This design was run with a modified .lib file in place of the original IHP SG13G2 PDK's. Gate delays, capacitances and power were changed (see the excerpt below), so these are not the results of the original IHP SG13G2. The PDK's .lef, .gds and wire RC files are unchanged.

==> src/rtl/adder_pkg.sv <==
// Shared definitions for the bit-serial adder: controller state encodings and width limit.
package adder_pkg;

    localparam int unsigned ADDER_MAX_W = 32;

    typedef enum logic [1:0] {
        ST_IDLE = 2'd0,
        ST_RUN  = 2'd1,
        ST_DONE = 2'd2
    } state_t;

endpackage

==> src/rtl/half_adder.sv <==
// Gate-level half adder.
// Ports: a, b - addends; s - sum bit; c - carry bit.
module half_adder (
    input  logic a,
    input  logic b,
    output logic s,
    output logic c
);

    xor g_xor (s, a, b);
    and g_and (c, a, b);

endmodule

==> src/rtl/serial_fa_cell.sv <==
// Combinational full-adder cell: two half adders plus an OR for the carry.
// Ports: x, y - operand bits; ci - carry in; s - sum bit; co - carry out.
module serial_fa_cell (
    input  logic x,
    input  logic y,
    input  logic ci,
    output logic s,
    output logic co
);

    logic s0;
    logic c0;
    logic c1;

    half_adder u_ha0 (.a(x),  .b(y),  .s(s0), .c(c0));
    half_adder u_ha1 (.a(s0), .b(ci), .s(s),  .c(c1));

    or g_or (co, c0, c1);

endmodule

==> src/rtl/serial_adder_ctrl.sv <==
// Bit-serial adder controller: sequences one full-adder cell over WIDTH cycles
// behind a start/busy/done handshake.
// Ports: clk, rst_n (async active-low); start, a, b, cin - request and operands;
//        busy - high while adding; done - one-cycle completion pulse;
//        sum, cout - result registers, updated only on completion.
module serial_adder_ctrl
    import adder_pkg::*;
#(
    parameter int unsigned WIDTH = 8
) (
    input  logic             clk,
    input  logic             rst_n,
    input  logic             start,
    input  logic [WIDTH-1:0] a,
    input  logic [WIDTH-1:0] b,
    input  logic             cin,
    output logic             busy,
    output logic             done,
    output logic [WIDTH-1:0] sum,
    output logic             cout
);

    localparam int unsigned CNT_W = $clog2(WIDTH + 1);

    if (WIDTH < 1 || WIDTH > ADDER_MAX_W) begin : g_width_check
        $error("serial_adder_ctrl: WIDTH out of range");
    end

    state_t             state,  state_d;
    logic [WIDTH-1:0]   sa,     sa_d;
    logic [WIDTH-1:0]   sb,     sb_d;
    logic [WIDTH-1:0]   acc,    acc_d;
    logic               carry,  carry_d;
    logic [CNT_W-1:0]   cnt,    cnt_d;
    logic [WIDTH-1:0]   sum_d;
    logic               cout_d;
    logic               busy_d;
    logic               done_d;

    logic               fa_s;
    logic               fa_co;
    logic [WIDTH:0]     acc_ext;

    // Single shared full-adder cell working on the LSBs of the shift registers.
    serial_fa_cell u_fa (
        .x  (sa[0]),
        .y  (sb[0]),
        .ci (carry),
        .s  (fa_s),
        .co (fa_co)
    );

    // New sum bit enters at the MSB; the slice form also holds for WIDTH=1.
    assign acc_ext = {fa_s, acc};

    // Next-state and datapath update.
    always_comb begin
        state_d = state;
        sa_d    = sa;
        sb_d    = sb;
        acc_d   = acc;
        carry_d = carry;
        cnt_d   = cnt;
        sum_d   = sum;
        cout_d  = cout;

        case (state)
            ST_IDLE, ST_DONE: begin
                if (start) begin
                    sa_d    = a;
                    sb_d    = b;
                    carry_d = cin;
                    cnt_d   = '0;
                    acc_d   = '0;
                    state_d = ST_RUN;
                end else begin
                    state_d = ST_IDLE;
                end
            end
            ST_RUN: begin
                acc_d   = acc_ext[WIDTH:1];
                sa_d    = sa >> 1;
                sb_d    = sb >> 1;
                carry_d = fa_co;
                cnt_d   = cnt + CNT_W'(1);
                if (cnt == CNT_W'(WIDTH - 1)) begin
                    sum_d   = acc_ext[WIDTH:1];
                    cout_d  = fa_co;
                    state_d = ST_DONE;
                end
            end
            default: state_d = ST_IDLE;
        endcase

        // Handshake flops follow the state they will sit beside.
        busy_d = (state_d == ST_RUN);
        done_d = (state_d == ST_DONE);
    end

    // State and datapath registers.
    always_ff @(posedge clk or negedge rst_n) begin
        if (!rst_n) begin
            state <= ST_IDLE;
            sa    <= '0;
            sb    <= '0;
            acc   <= '0;
            carry <= 1'b0;
            cnt   <= '0;
            sum   <= '0;
            cout  <= 1'b0;
            busy  <= 1'b0;
            done  <= 1'b0;
        end else begin
            state <= state_d;
            sa    <= sa_d;
            sb    <= sb_d;
            acc   <= acc_d;
            carry <= carry_d;
            cnt   <= cnt_d;
            sum   <= sum_d;
            cout  <= cout_d;
            busy  <= busy_d;
            done  <= done_d;
        end
    end

endmodule

==> config.mk <==
export PLATFORM = ihp-sg13g2
export DESIGN_NAME = serial_adder_ctrl
export DESIGN_NICKNAME = d
export VERILOG_FILES = /design/src/rtl/adder_pkg.sv /design/src/rtl/half_adder.sv /design/src/rtl/serial_fa_cell.sv /design/src/rtl/serial_adder_ctrl.sv
export SDC_FILE = /design/constraint.sdc
export NUM_CORES = 1
export LEC_CHECK = 0
export BUFFER_PORTS_ARGS = -buffer_cell sg13g2_buf_4
export CORE_MARGIN = 35
export CORE_UTILIZATION = 45
export CTS_CLUSTER_DIAMETER = 60
export DETAILED_ROUTE_END_ITERATION = 7
export LIB_FILES = /design/modified/sg13g2_stdcell_typ_1p20V_25C.lib
export PLACE_DENSITY = 0.65
export SYNTH_ARGS = -nofsm -noshare
export SYNTH_HDL_FRONTEND = slang
export SYNTH_HIERARCHICAL = 1
export SYNTH_SLANG_ARGS = --single-unit
==> constraint.sdc <==
create_clock -name clk -period 2.9 [get_ports clk]
set_input_delay 0.145 -clock clk [delete_from_list [all_inputs] [get_ports clk]]
set_output_delay 0.145 -clock clk [all_outputs]
set_load 0.05 [all_outputs]
==> ihp-sg13g2_excerpts/config.mk <==
# Some lines of ihp-sg13g2/config.mk
# The design's config.mk overrides what is set with ?=.
export DONT_USE_CELLS += \
sg13g2_lgcp_1 \
sg13g2_sighold \
sg13g2_slgcp_1 \
sg13g2_dfrbp_2
export IO_PLACER_V ?= Metal2
export IO_PLACER_H ?= Metal3
export MIN_ROUTING_LAYER    ?= Metal2
export MAX_ROUTING_LAYER    ?= Metal5
==> ihp-sg13g2_excerpts/tech.lef <==
# Some lines of ihp-sg13g2/lef/sg13g2_tech.lef
LAYER Metal2
  TYPE ROUTING ;
  DIRECTION VERTICAL ;
  PITCH 0.48 ;
  WIDTH 0.20 ;
END Metal2
LAYER Metal3
  TYPE ROUTING ;
  DIRECTION HORIZONTAL ;
  PITCH 0.42 ;
  WIDTH 0.20 ;
END Metal3
LAYER Metal4
  TYPE ROUTING ;
  DIRECTION VERTICAL ;
  PITCH 0.48 ;
  WIDTH 0.20 ;
END Metal4
LAYER Metal5
  TYPE ROUTING ;
  DIRECTION HORIZONTAL ;
  PITCH 0.42 ;
  WIDTH 0.20 ;
END Metal5
# Some lines of ihp-sg13g2/lef/sg13g2_stdcell.lef
SITE CoreSite
  CLASS CORE ;
  SIZE 0.48 BY 3.78 ;
END CoreSite
==> ihp-sg13g2_excerpts/setRC.tcl <==
# Some lines of ihp-sg13g2/setRC.tcl
# Resistance in kohm and capacitance in pF, per um of wire. Final timing uses extracted values instead.
set_layer_rc -layer Metal2 -resistance 2.53519E-03 -capacitance 1.69121E-04
set_layer_rc -layer Metal3 -resistance 1.54329E-03 -capacitance 1.82832E-04
set_layer_rc -layer Metal4 -resistance 6.31424E-04 -capacitance 1.66454E-04
set_layer_rc -layer Metal5 -resistance 6.84051E-04 -capacitance 8.57431E-05
set_wire_rc -signal -resistance 2.07259E-03 -capacitance 1.73072E-04
set_wire_rc -clock -resistance 2.48603E-03 -capacitance 1.44812E-04
==> ihp-sg13g2_excerpts/modified/cells.lib <==
/* Modified .lib (not the original IHP SG13G2 values) */
/* An excerpt, not the whole library; the values are the modified ones that the flow read. Cells:
   for some kinds of gate, the type with the most total area after synthesis (run 1). It also covers
   part of the worst setup path after synthesis (run 1). Delay tables are given for some arcs of
   that path, cut to the rows and columns near its slews and loads. Of an arc's conditions, only
   those that set its delay on the path are kept. The other tables are samples, cut to their first
   index points. Everything else is left out. */
/* /design/modified/sg13g2_stdcell_typ_1p20V_25C.lib (modified) */
library (sg13g2_stdcell_typ_1p20V_25C) {
  delay_model : table_lookup;
  capacitive_load_unit (1,pf);
  leakage_power_unit : "1pW";
  time_unit : "1ns";
  voltage_unit : "1V";
  nom_voltage : 1.2;
  power_lut_template (POWER_7x7ds1) {
    variable_1 : input_transition_time;
    variable_2 : total_output_net_capacitance;
  }
  lu_table_template (TIMING_DELAY_7x7ds1) {
    variable_1 : input_net_transition;
    variable_2 : total_output_net_capacitance;
  }
  power_lut_template (passive_POWER_7x1ds1) {
    variable_1 : input_transition_time;
  }
  cell (sg13g2_a221oi_1) {
    area : 14.5152;
    cell_leakage_power : 269.934;
    pin (Y) {
      direction : "output";
      function : "!((A1*A2)+(B1*B2)+C1)";
      timing () {
        related_pin : "B1";
        timing_sense : negative_unate;
        timing_type : combinational;
        when : "(A1 * !A2 * B2 * !C1)";
        cell_rise (TIMING_DELAY_7x7ds1) {
          index_1 ("0.0186, 0.0966");
          index_2 ("0.001, 0.0234");
          values ( \
            "0.138382, 0.429536", \
            "0.177052, 0.472628" \
          );
        }
      }
      internal_power () {
        related_pin : "C1";
        rise_power (POWER_7x7ds1) {
          index_1 ("0.0186, 0.0966, 0.174");
          index_2 ("0.001, 0.0234, 0.039");
          values ( \
            "0.00239026, 0.00259067, 0.00259134", \
            "0.00229837, 0.00243739, 0.00245958", \
            "0.00238469, 0.00244057, 0.00242141" \
          );
        }
      }
    }
    pin (A1) {
      direction : "input";
      capacitance : 0.00255123;
    }
    pin (A2) {
      direction : "input";
      capacitance : 0.00258212;
    }
    pin (B1) {
      direction : "input";
      capacitance : 0.0025151;
    }
    pin (B2) {
      direction : "input";
      capacitance : 0.00259771;
    }
    pin (C1) {
      direction : "input";
      capacitance : 0.00245607;
    }
  }
  cell (sg13g2_and2_1) {
    area : 9.072;
    cell_leakage_power : 170.636;
    pin (X) {
      direction : "output";
      function : "(A*B)";
      timing () {
        related_pin : "A";
        timing_sense : positive_unate;
        timing_type : combinational;
        cell_rise (TIMING_DELAY_7x7ds1) {
          index_1 ("0.0186, 0.0966");
          index_2 ("0.001, 0.0234, 0.039");
          values ( \
            "0.106076, 0.216131, 0.286056", \
            "0.15758, 0.269192, 0.338995" \
          );
        }
      }
    }
    pin (A) {
      direction : "input";
      capacitance : 0.0020849;
    }
    pin (B) {
      direction : "input";
      capacitance : 0.00207962;
    }
  }
  cell (sg13g2_buf_8) {
    area : 23.5872;
    cell_leakage_power : 609.567;
    pin (X) {
      direction : "output";
      function : "A";
      timing () {
        related_pin : "A";
        timing_sense : positive_unate;
        timing_type : combinational;
        cell_rise (TIMING_DELAY_7x7ds1) {
          index_1 ("0.0186, 0.0966");
          index_2 ("0.001, 0.1872");
          values ( \
            "0.0804534, 0.185344", \
            "0.134897, 0.241481" \
          );
        }
        cell_fall (TIMING_DELAY_7x7ds1) {
          index_1 ("0.0186, 0.0966");
          index_2 ("0.001, 0.1872, 0.312");
          values ( \
            "0.0907788, 0.185161, 0.236595", \
            "0.144285, 0.240409, 0.29193" \
          );
        }
      }
    }
    pin (A) {
      direction : "input";
      capacitance : 0.00719526;
    }
  }
  cell (sg13g2_dfrbpq_1) {
    area : 48.9888;
    cell_leakage_power : 903.613;
    pin (Q) {
      direction : "output";
      function : "IQ";
      timing () {
        related_pin : "CLK";
        timing_sense : non_unate;
        timing_type : rising_edge;
        cell_rise (TIMING_DELAY_7x7ds1) {
          index_1 ("0.0186, 0.0966");
          index_2 ("0.0234, 0.039, 0.0648");
          values ( \
            "0.208263, 0.24898, 0.316537", \
            "0.24412, 0.284946, 0.352167" \
          );
        }
      }
    }
    pin (CLK) {
      direction : "input";
      capacitance : 0.00268659;
      internal_power () {
        rise_power (passive_POWER_7x1ds1) {
          index_1 ("0.0186, 0.0966");
          values ( \
            "0.0101631, 0.00980766" \
          );
        }
      }
    }
    pin (D) {
      direction : "input";
      capacitance : 0.00137703;
    }
    pin (RESET_B) {
      direction : "input";
      capacitance : 0.00493406;
    }
    ff (IQ,IQN) {
      clear : "RESET_B'";
      clocked_on : "CLK";
      next_state : "D";
    }
  }
  cell (sg13g2_inv_1) {
    area : 5.4432;
    cell_leakage_power : 87.5744;
    pin (Y) {
      direction : "output";
      function : "!(A)";
      timing () {
        related_pin : "A";
        timing_sense : negative_unate;
        timing_type : combinational;
        cell_rise (TIMING_DELAY_7x7ds1) {
          index_1 ("0.0186, 0.0966, 0.174");
          index_2 ("0.001, 0.0234, 0.039");
          values ( \
            "0.0197421, 0.081501, 0.123012", \
            "0.0382401, 0.122284, 0.165448", \
            "0.0474809, 0.154589, 0.202788" \
          );
        }
      }
    }
    pin (A) {
      direction : "input";
      capacitance : 0.00235131;
    }
  }
  cell (sg13g2_mux2_1) {
    area : 18.144;
    cell_leakage_power : 386.752;
    pin (X) {
      direction : "output";
      function : "(!S*A0)+(S*A1)";
      timing () {
        related_pin : "A0";
        timing_sense : positive_unate;
        timing_type : combinational;
        cell_rise (TIMING_DELAY_7x7ds1) {
          index_1 ("0.0186, 0.0966, 0.174");
          index_2 ("0.001, 0.0234, 0.039");
          values ( \
            "0.118199, 0.223855, 0.290267", \
            "0.171331, 0.277485, 0.344041", \
            "0.207488, 0.314977, 0.381748" \
          );
        }
      }
      internal_power () {
        related_pin : "S";
        rise_power (POWER_7x7ds1) {
          index_1 ("0.0186, 0.0966");
          index_2 ("0.001, 0.0234");
          values ( \
            "0.00526453, 0.00548527", \
            "0.00521155, 0.0054211" \
          );
        }
      }
    }
    pin (A0) {
      direction : "input";
      capacitance : 0.00241908;
    }
    pin (A1) {
      direction : "input";
      capacitance : 0.00250961;
    }
    pin (S) {
      direction : "input";
      capacitance : 0.00439377;
    }
  }
  cell (sg13g2_nand3_1) {
    area : 9.072;
    cell_leakage_power : 157.804;
    pin (Y) {
      direction : "output";
      function : "!(A*B*C)";
      timing () {
        related_pin : "A";
        timing_sense : negative_unate;
        timing_type : combinational;
        cell_rise (TIMING_DELAY_7x7ds1) {
          index_1 ("0.0186, 0.0966, 0.174");
          index_2 ("0.001, 0.0234, 0.039");
          values ( \
            "0.0266433, 0.0929627, 0.137931", \
            "0.051266, 0.137663, 0.184077", \
            "0.0634842, 0.173184, 0.224947" \
          );
        }
      }
    }
    pin (A) {
      direction : "input";
      capacitance : 0.0025342;
    }
    pin (B) {
      direction : "input";
      capacitance : 0.00264835;
    }
    pin (C) {
      direction : "input";
      capacitance : 0.00262167;
    }
  }
  cell (sg13g2_nor2_1) {
    area : 7.2576;
    cell_leakage_power : 110.288;
    pin (Y) {
      direction : "output";
      function : "!(A+B)";
    }
    pin (A) {
      direction : "input";
      capacitance : 0.00273661;
    }
    pin (B) {
      direction : "input";
      capacitance : 0.00262715;
    }
  }
  cell (sg13g2_nor2b_2) {
    area : 12.7008;
    pin (Y) {
      direction : "output";
      function : "!(A+!B_N)";
      timing () {
        related_pin : "B_N";
        timing_sense : positive_unate;
        timing_type : combinational;
        cell_rise (TIMING_DELAY_7x7ds1) {
          index_1 ("0.174, 0.3294, 0.6408");
          index_2 ("0.001, 0.0468, 0.078");
          values ( \
            "0.181542, 0.356052, 0.471314", \
            "0.228987, 0.405544, 0.520854", \
            "0.294634, 0.476952, 0.592284" \
          );
        }
      }
    }
    pin (A) {
      direction : "input";
      capacitance : 0.00510449;
    }
    pin (B_N) {
      direction : "input";
      capacitance : 0.00241242;
    }
  }
  cell (sg13g2_o21ai_1) {
    area : 9.072;
    cell_leakage_power : 205.157;
    pin (Y) {
      direction : "output";
      function : "!((A1+A2)*B1)";
      timing () {
        related_pin : "A1";
        timing_sense : negative_unate;
        timing_type : combinational;
        cell_rise (TIMING_DELAY_7x7ds1) {
          index_1 ("0.0186, 0.0966, 0.174");
          index_2 ("0.001, 0.0234, 0.039");
          values ( \
            "0.106278, 0.355567, 0.526265", \
            "0.151604, 0.407091, 0.578238", \
            "0.181076, 0.451186, 0.62296" \
          );
        }
      }
    }
    pin (A1) {
      direction : "input";
      capacitance : 0.00306811;
    }
    pin (A2) {
      direction : "input";
      capacitance : 0.00303995;
    }
    pin (B1) {
      direction : "input";
      capacitance : 0.00292076;
    }
  }
  cell (sg13g2_or2_1) {
    area : 9.072;
    cell_leakage_power : 164.3;
    pin (X) {
      direction : "output";
      function : "(A+B)";
      timing () {
        related_pin : "A";
        timing_sense : positive_unate;
        timing_type : combinational;
        cell_rise (TIMING_DELAY_7x7ds1) {
          index_1 ("0.0186, 0.0966, 0.174");
          index_2 ("0.001, 0.0234");
          values ( \
            "0.079477, 0.172501", \
            "0.131878, 0.225639", \
            "0.165671, 0.260658" \
          );
        }
      }
    }
    pin (A) {
      direction : "input";
      capacitance : 0.00224656;
    }
    pin (B) {
      direction : "input";
      capacitance : 0.00209038;
    }
  }
  cell (sg13g2_xor2_1) {
    area : 14.5152;
    cell_leakage_power : 267.985;
    pin (X) {
      direction : "output";
      function : "(A^B)";
      timing () {
        related_pin : "A";
        timing_sense : non_unate;
        timing_type : combinational;
        cell_rise (TIMING_DELAY_7x7ds1) {
          index_1 ("0.0186, 0.0966, 0.174");
          index_2 ("0.001, 0.0234");
          values ( \
            "0.0563772, 0.18304", \
            "0.083846, 0.214816", \
            "0.100656, 0.241565" \
          );
        }
      }
    }
    pin (A) {
      direction : "input";
      capacitance : 0.00540055;
    }
    pin (B) {
      direction : "input";
      capacitance : 0.00482747;
    }
  }
}
(results with the modified .lib)
Use of the excerpt's cells after synthesis (run 1)
{"lib_cell": "dfrbpq_1", "n": 39, "total_area_um2": 1910.6}
{"lib_cell": "a221oi_1", "n": 14, "total_area_um2": 203.2}
{"lib_cell": "mux2_1", "n": 11, "total_area_um2": 199.6}
{"lib_cell": "nor2_1", "n": 16, "total_area_um2": 116.1}
{"lib_cell": "buf_8", "n": 4, "total_area_um2": 94.3}
{"lib_cell": "inv_1", "n": 17, "total_area_um2": 92.5}
{"lib_cell": "and2_1", "n": 10, "total_area_um2": 90.7}
{"lib_cell": "xor2_1", "n": 2, "total_area_um2": 29.0}
{"lib_cell": "o21ai_1", "n": 3, "total_area_um2": 27.2}
{"lib_cell": "nor2b_2", "n": 2, "total_area_um2": 25.4}
{"lib_cell": "nand3_1", "n": 2, "total_area_um2": 18.1}
{"lib_cell": "or2_1", "n": 2, "total_area_um2": 18.1}
{"lib_cell": "types not in the excerpt (10)", "n": 26, "total_area_um2": 286.7}
{"lib_cell": "all cells", "n": 148, "total_area_um2": 3111.7}

Slew, load and delay along the worst setup path after synthesis (run 1)
Ideal clock, no wire load.
{"block": "synth_launch", "path_kind": "reg-to-reg", "launch_clk_at_ns": 0.0000}
{"lib_cell": "dfrbpq_1", "pins": "CLK -> Q", "edges": "rise -> rise", "input_transition_ns": 0.0000, "fanout": 5, "load_pF": 0.0647, "arc_delay_ns": 0.3078, "out_arrival_ns": 0.3078}
{"lib_cell": "nor2b_2", "pins": "B_N -> Y", "edges": "rise -> rise", "input_transition_ns": 0.2526, "fanout": 1, "load_pF": 0.0073, "arc_delay_ns": 0.2297, "out_arrival_ns": 0.5376}
{"lib_cell": "buf_8", "pins": "A -> X", "edges": "rise -> rise", "input_transition_ns": 0.0925, "fanout": 10, "load_pF": 0.0245, "arc_delay_ns": 0.1455, "out_arrival_ns": 0.6830}
{"lib_cell": "nor2_2", "pins": "B -> Y", "edges": "rise -> fall", "input_transition_ns": 0.0418, "fanout": 4, "load_pF": 0.0190, "arc_delay_ns": 0.0674, "out_arrival_ns": 0.7504}
{"lib_cell": "buf_8", "pins": "A -> X", "edges": "fall -> fall", "input_transition_ns": 0.0925, "fanout": 10, "load_pF": 0.0252, "arc_delay_ns": 0.1540, "out_arrival_ns": 0.9044}
{"lib_cell": "a221oi_1", "pins": "B1 -> Y", "edges": "fall -> rise", "input_transition_ns": 0.0395, "fanout": 1, "load_pF": 0.0014, "arc_delay_ns": 0.1535, "out_arrival_ns": 1.0580}
{"block": "synth_capture", "arrival_time_ns": 1.0580, "required_ns": 2.7582, "path_slack_ns": 1.7002}

(results with the modified .lib)
==> metrics.md, run 1 <==
| Metric | Value |
|---|---|
| Total congestion overflow | `0` |
| Fraction of the mapped netlist area in simple logic gates | `0.123` |
| Area leader, netlist | `dfrbpq_1` |
| CP Data Required Time | `3.08 ns` |
| Gp weighted congestion | `0.503` |
| Switching share of total power | `0.277` |
| Clock transition at path regs | `0.06 ns` |
| IO Pins | `31` |
| Post-CTS Setup Inserts | `0` |
| Routed WL | `5.20 mm` |
| Synth cell types | `22` |
| CTS Buf Count | `9` |
| Fin nets | `215` |
| Count leader, synth | `dfrbpq_1` |
| Total Power | `1.70 mW` |
| Max-cap violations | `0` |
| Worst setup endpoint | `sb[2]` |
| Crit path kind | `flip-flop to flip-flop` |
| GR Util All Layers | `0.0306` |
| Peak VDD IR | `0.00375 V` |
| Diodes inserted | `0` |
| Slowest Stage Delay on Critical Path | `0.28 ns` |
| Grt Metal4 use | `0` |
| Drt pass-1 iters | `4` |
| Synth Flop Type | `dfrbpq_1` |
| Via-to-Cell Ratio | `5.86` |
| Port Buffers | `30` |
| Fin. Hold Viols | `0` |
| GRT busiest layer | `Metal2` |
| Cell depth of the worst setup path | `5` |
| Final worst-path cycle share | `0.530` |
| Leakage | `291 nW` |
| Cell internal pwr | `1.23 mW` |
| Chip height | `153 µm` |
| Synth Cell Area | `3110 µm²` |
| Worst Path Arrival | `1.72 ns` |
| Mux share of post-synthesis cell area | `0.0641` |
| CP Buf/Inv Count | `2` |
| Syn Area/Cell | `21.0 µm²` |
| R2r endpoint | `sb[2]` |
| Final Max Tran Viols | `0` |
| Most used cell, CP | `buf_1` |
| First-pass GRT wire length | `7.98 mm` |
| Post-synth top area share | `0.614` |
| Worst setup SP type | `flip-flop` |
| Status | `completed` |
| R2R Setup Slk | `1.36 ns` |
| Die area | `23500 µm²` |
| Clk pwr share | `0.111` |
| Xor-xnor portion of the synthesized cell area | `0.00933` |
| TritonCTS clock tree | `done` |
| Origin of the worst setup path | `state[0]` |
| Compound-gate portion of the synthesized area | `0.118` |
| Worst hold path class | `primary input to flip-flop` |
| Peak Freq | `651 MHz` |
| Core Footprint | `6590 µm²` |
| Synth top cells by count | `dfrbpq_1, inv_1, nor2_1` |
| Area contributors post-synth | `dfrbpq_1, a221oi_1, mux2_1, a21o_1, nor2_1` |
| Metal2 usage | `0.0664` |
| Comb pwr share | `0.278` |
| CTS Root Buffer Type | `buf_4` |
| Metal3 track demand over resource | `0.0567` |
| Hpwl dp | `4.10 mm` |
| Flops & latches, synth | `39` |
| Share of cells above drive strength 1 | `0.232` |
| Setup_tns | `0 ns` |
| Tap cells | `0` |
| Remaining DRCs | `0` |
| Skew-Pair Late Insertion Delay | `0.33 ns` |
| Largest family of logic cells by synthesized area | `simple AND/OR/NAND/NOR gates` |
| CP delay by family, top | `buffers and inverters` |
| Seq pwr share | `0.611` |
| Syn nets | `168` |
| Sw Pwr | `0.472 mW` |
| Post-route minimum period | `1.54 ns` |
| Sequential fraction of the synthesis area | `0.614` |
| Iter 0 DRT Violations | `67` |
| Antenna violations before repair | `0` |
| Vias in the first global route | `1240` |
| Final setup fails | `0` |
| Reg-to-Reg Start | `state[0]` |
| PD cells | `465 nW/µm²` |
| Slew @ Worst Pin | `0.335 ns` |
| RSZ-0062 raised after global routing | `no` |
| Reg2Reg Depth | `5` |
| Clk sinks | `39` |
| Area delta synth->final | `17.7%` |
| CP cell instances | `nor2b_2 > nor2_2 > buf_1 > buf_1 > a221oi_1` |
| CTS Hold Buffers Added | `0` |
| Largest net degree at the start of global routing | `9` |
| Post-Syn Instances | `148` |
| Critical Path Sink Type | `flip-flop` |
| Detail Route Antenna Nets | `0` |
| Post-CTS Resized | `0` |
| Avg WL per Cell | `26.8 µm` |
| Max-fanout violation count | `0` |
| Slowest CP cell | `nor2b_2` |
| Clk buf depth | `2` |
| Rel. slew slack | `0.866` |
| Row count | `21` |
| Clock skew | `0.00337 ns` |
| Die X | `153 µm` |
| Critical Path Fanout Max | `8` |
| Vias | `1136` |
| Hold_ws | `0.0502 ns` |
| H-tree lvl count | `3` |
| Initial Util | `0.472` |
| Yosys warnings | `6` |
per-layer routing:
| metal | part of all wire | wire length [µm] |
|---|---|---|
| Metal3 | 0.49 | 2560 |
| Metal2 | 0.50 | 2600 |
| Metal4 | 0.0083 | 43 |
| Metal5 | 0 | 0 |
cell type report:
type,instances,area [µm²]
fill,360,2930
sequential,39,1910
multi-input combinational,84,978
timing repair buffer,44,537
clock buffer,10,145
inverter,17,92.5
cells in the final DEF (no fill, tap or decap), drive strengths merged:
master and instances:
o21ai 3, buf 54, and2 10, mux2 11, inv 17, nand2 2
dfrbpq 39, nand2b 2, a21o 10, a21oi 1, nor2 17, xor2 2
nand3 2, or2 2, a221oi 14, or3 1, nor3 5, nor2b 2
power groups by stage:
stage               Sequential, mW  Clock, mW  Combinational [mW]
finish                        1.04      0.190               0.474
global route                  1.06      0.215               0.532
CTS                           1.04      0.198               0.487
detailed placement            1.05          0               0.485
global placement              1.05          0               0.473
floorplan                     1.13          0               0.278
tightest hold or removal path: stages:
cell	delay (ns)
buf_4	0.08
nand2b_1	0.07
nand2_1	0.05
flip-flops by register name (all words and copies together) (netlist names):
register and cells:
sa 8, sb 8, sum 8, acc 7
cnt 4, carry 1, cout 1, done 1
state 1
worst min-delay path by stage:
stage | end | cells after the start | slack, ns | startpoint
floorplan | acc[1] | 0 | 0.24 | rst_n
global placement | done | 1 | 0.29 | cnt[3]
detailed placement | done | 1 | 0.29 | cnt[3]
CTS | state[0] | 3 | 0.03 | start
global route | state[0] | 3 | 0.02 | start
finish | state[0] | 3 | 0.05 | start
per-stage QoR:
step	setup slack [ns]	cell area, µm²	utilization	cells
6_report	1.36	3660	0.556	194
5_1_grt	1.21	3660	0.556	194
4_1_cts	1.35	3660	0.556	194
3_5_place_dp	1.34	3520	0.534	184
3_3_place_gp	1.39	3520	0.534	184
2_1_floorplan	1.70	3110	-	148
logic make-up after synthesis:
logic type,after synthesis
simple gates,43
compound gates,28
xor+xnor,2
mux,11
flops,39
buf+inv,25
No activity file was read; power rests on OpenSTA's default activity.
==> run 2, diff against run 1 <==
--- a/config.mk
+++ b/config.mk
@@ -5,13 +5,14 @@
 export SDC_FILE = /design/constraint.sdc
 export NUM_CORES = 1
 export LEC_CHECK = 0
+export ABC_AREA = 1
 export BUFFER_PORTS_ARGS = -buffer_cell sg13g2_buf_4
 export CORE_MARGIN = 35
 export CORE_UTILIZATION = 45
 export CTS_CLUSTER_DIAMETER = 60
 export DETAILED_ROUTE_END_ITERATION = 7
 export LIB_FILES = /design/modified/sg13g2_stdcell_typ_1p20V_25C.lib
-export PLACE_DENSITY = 0.65
+export PLACE_DENSITY = 0.64
 export SYNTH_ARGS = -nofsm -noshare
 export SYNTH_HDL_FRONTEND = slang
 export SYNTH_HIERARCHICAL = 1
==> constraint.sdc (replaced) <==
create_clock -name clk -period 1.5 [get_ports clk]
set_input_delay 0.075 -clock clk [delete_from_list [all_inputs] [get_ports clk]]
set_output_delay 0.075 -clock clk [all_outputs]
set_load 0.05 [all_outputs]
(results with the modified .lib)
==> run 2 against run 1 <==
Net effect: first-iteration DRC count fell by 46%; clock skew rose by 0.0026 ns; sequential power rose by 94%; critical endpoint is now acc[4].
==> metrics.md, run 2 <==
| Metric | Value |
|---|---|
| Slowest Stage Delay on Critical Path | `0.29 ns` |
| Post-synth top area share | `0.555` |
| R2R Setup Slk | `0.33 ns` |
| Final setup margin | `0.325 ns` |
| Worst Path Arrival | `1.37 ns` |
| Final Max Tran Viols | `0` |
| Compound-gate portion of the synthesized area | `0.0316` |
| Area of the multi-input gates | `1220 µm²` |
| Initial Util | `0.474` |
| First-pass GRT wire length | `9.26 mm` |
| Die X | `158 µm` |
| IO Pins | `31` |
| Synth Flop Type | `dfrbpq_1` |
| Post-route minimum period | `1.17 ns` |
| RSZ-0062 raised after global routing | `no` |
| Hpwl dp | `4.73 mm` |
| Vias in the first global route | `1563` |
| Worst setup endpoint | `acc[4]` |
| H-tree lvl count | `3` |
| Diodes inserted | `0` |
| Chip height | `158 µm` |
| Clock transition at path regs | `0.06 ns` |
| Syn nets | `238` |
| Clk sinks | `39` |
| Synth top cells by count | `nand2_1, dfrbpq_1, nand2b_1` |
| Final setup fails | `0` |
| Fraction of the mapped netlist area in simple logic gates | `0.314` |
| Clock skew | `0.00598 ns` |
| Area contributors post-synth | `dfrbpq_1, nand2_1, nand2b_1, nand3_1, buf_8` |
| Area delta synth->final | `18.3%` |
| Max-fanout violation count | `0` |
| CP Data Required Time | `1.70 ns` |
| CP Buf/Inv Count | `3` |
| Reg2Reg Depth | `6` |
| Antenna violations before repair | `0` |
| Tap cells | `0` |
| Final worst-path cycle share | `0.783` |
| Share of cells above drive strength 1 | `0.175` |
| Slew @ Worst Pin | `0.288 ns` |
| CTS Root Buffer Type | `buf_4` |
| Xor-xnor portion of the synthesized cell area | `0.00843` |
| Synth Cell Area | `3450 µm²` |
| Reg-to-Reg Start | `state[0]` |
| Fillers | `426` |
| Fin. Hold Viols | `0` |
| Post-Syn Instances | `218` |
| Leakage | `314 nW` |
| Core Footprint | `7260 µm²` |
| Most used cell, CP | `buf_1` |
| Most common library cell in the layout ignoring fill and taps | `nand2_1` |
| CP cell instances | `nand2_2 > inv_4 > buf_1 > buf_1 > nand2_1 > o21ai_1` |
| Area leader, netlist | `dfrbpq_1` |
| Origin of the worst setup path | `state[0]` |
| CTS Buf Count | `9` |
| Avg WL per Cell | `21.7 µm` |
| TritonCTS clock tree | `done` |
| Syn Area/Cell | `15.8 µm²` |
| Routed WL | `5.94 mm` |
| GR Util All Layers | `0.0338` |
| Fin nets | `295` |
| R2r endpoint | `acc[4]` |
| Synth cell types | `18` |
| Most frequent cells in the layout | `nand2_1, buf_4, dfrbpq_1` |
| Via-to-Cell Ratio | `5.38` |
| Yosys warnings | `6` |
| Flops & latches, synth | `39` |
| Iter 0 DRT Violations | `36` |
| Final Util | `0.561` |
| Largest regs | `sa x8, sb x8, sum x8` |
| Clk buf depth | `2` |
| Cell depth of the worst setup path | `6` |
| Status | `completed` |
| Sequential fraction of the synthesis area | `0.555` |
| Die area | `24800 µm²` |
| Remaining DRCs | `0` |
| Gp weighted congestion | `0.493` |
| Mux share of post-synthesis cell area | `0` |
| Max-cap violations | `0` |
| Crit path kind | `flip-flop to flip-flop` |
| Worst hold path class | `primary input to flip-flop` |
| Vias | `1474` |
| Skew-Pair Late Insertion Delay | `0.33 ns` |
| Total congestion overflow | `0` |
| Drt pass-1 iters | `4` |
| Peak Freq | `851 MHz` |
| Worst setup SP type | `flip-flop` |
| Register Area | `1910 µm²` |
| Largest net degree at the start of global routing | `9` |
| Detail Route Antenna Nets | `0` |
| PD cells | `881 nW/µm²` |
| Largest family of logic cells by synthesized area | `simple AND/OR/NAND/NOR gates` |
| Slowest CP cell | `buf_1` |
| Count leader, synth | `nand2_1` |
| Critical Path Sink Type | `flip-flop` |
| Port Buffers | `30` |
| Peak VDD IR | `0.0169 V` |
| Setup WS pre-CTS | `0.314 ns` |
| Row count | `22` |
| Critical Path Fanout Max | `8` |
| Rel. slew slack | `0.885` |
| CP delay by family, top | `buffers and inverters` |
| Setup_tns | `0 ns` |
## run 2: cells by family (layout without fill, tap and decap cells)
kind of cell / Yosys count / after routing
AND/OR/NAND/NOR: 131 / 131
flip-flops: 39 / 39
buffers and inverters: 34 / 90
AO/OA/AOI/OAI: 12 / 12
XOR/XNOR: 2 / 2
## run 2: area by class of cell
cell class                      count  share of cell area
Clock buffer                       10              0.0356
Sequential cell                    39               0.469
Multi-Input combinational cell    145               0.300
Inverter                           23              0.0343
Timing Repair Buffer               57               0.162
## run 2: worst min-delay path by stage
stage                       from     end  slack (ns)  cells past startpoint
after global placement    sum[7]  sum[7]        0.27                      2
after floorplan            rst_n  acc[1]        0.17                      0
after global routing        b[1]   sb[1]       0.006                      4
final                       b[4]   sb[4]        0.01                      4
after detailed placement  sum[6]  sum[6]        0.27                      2
after CTS                   b[4]   sb[4]       0.005                      4
## run 2: timing repair
action,CTS,global route
setup buffers,0,0
endpoints found under the hold margin,3,0
hold buffers,3,0
resized for setup,0,0
## run 2: report_power, final
part,internal (mW),switching (mW),total [mW]
Combinational,0.380,0.818,1.20
Clock,0.155,0.214,0.369
Sequential,1.89,0.139,2.02
## run 2: through the flow
step	total power, mW	instances	hold slack [ns]	area, µm²
global route	3.84	274	0.00552	4080
detailed placement	3.26	261	0.267	3880
global placement	3.24	261	0.267	3880
CTS	3.63	274	0.00534	4080
floorplan	2.94	218	0.166	3450
finish	3.59	274	0.0128	4080
## run 2: worst register-to-register path: stages (launching register included)
cell	delay, ns
dfrbpq_1	0.20
nand2_2	0.12
inv_4	0.06
buf_1	0.20
buf_1	0.29
nand2_1	0.10
o21ai_1	0.07
## run 2: routing by layer
metal | track usage | vias to the layer above | wire length, µm
Metal1 | - | 824 | -
Metal2 | 0.0752 | 644 | 2930
Metal3 | 0.0613 | 6 | 3000
Metal4 | 0 | 0 | 13
Metal5 | 0 | - | 0
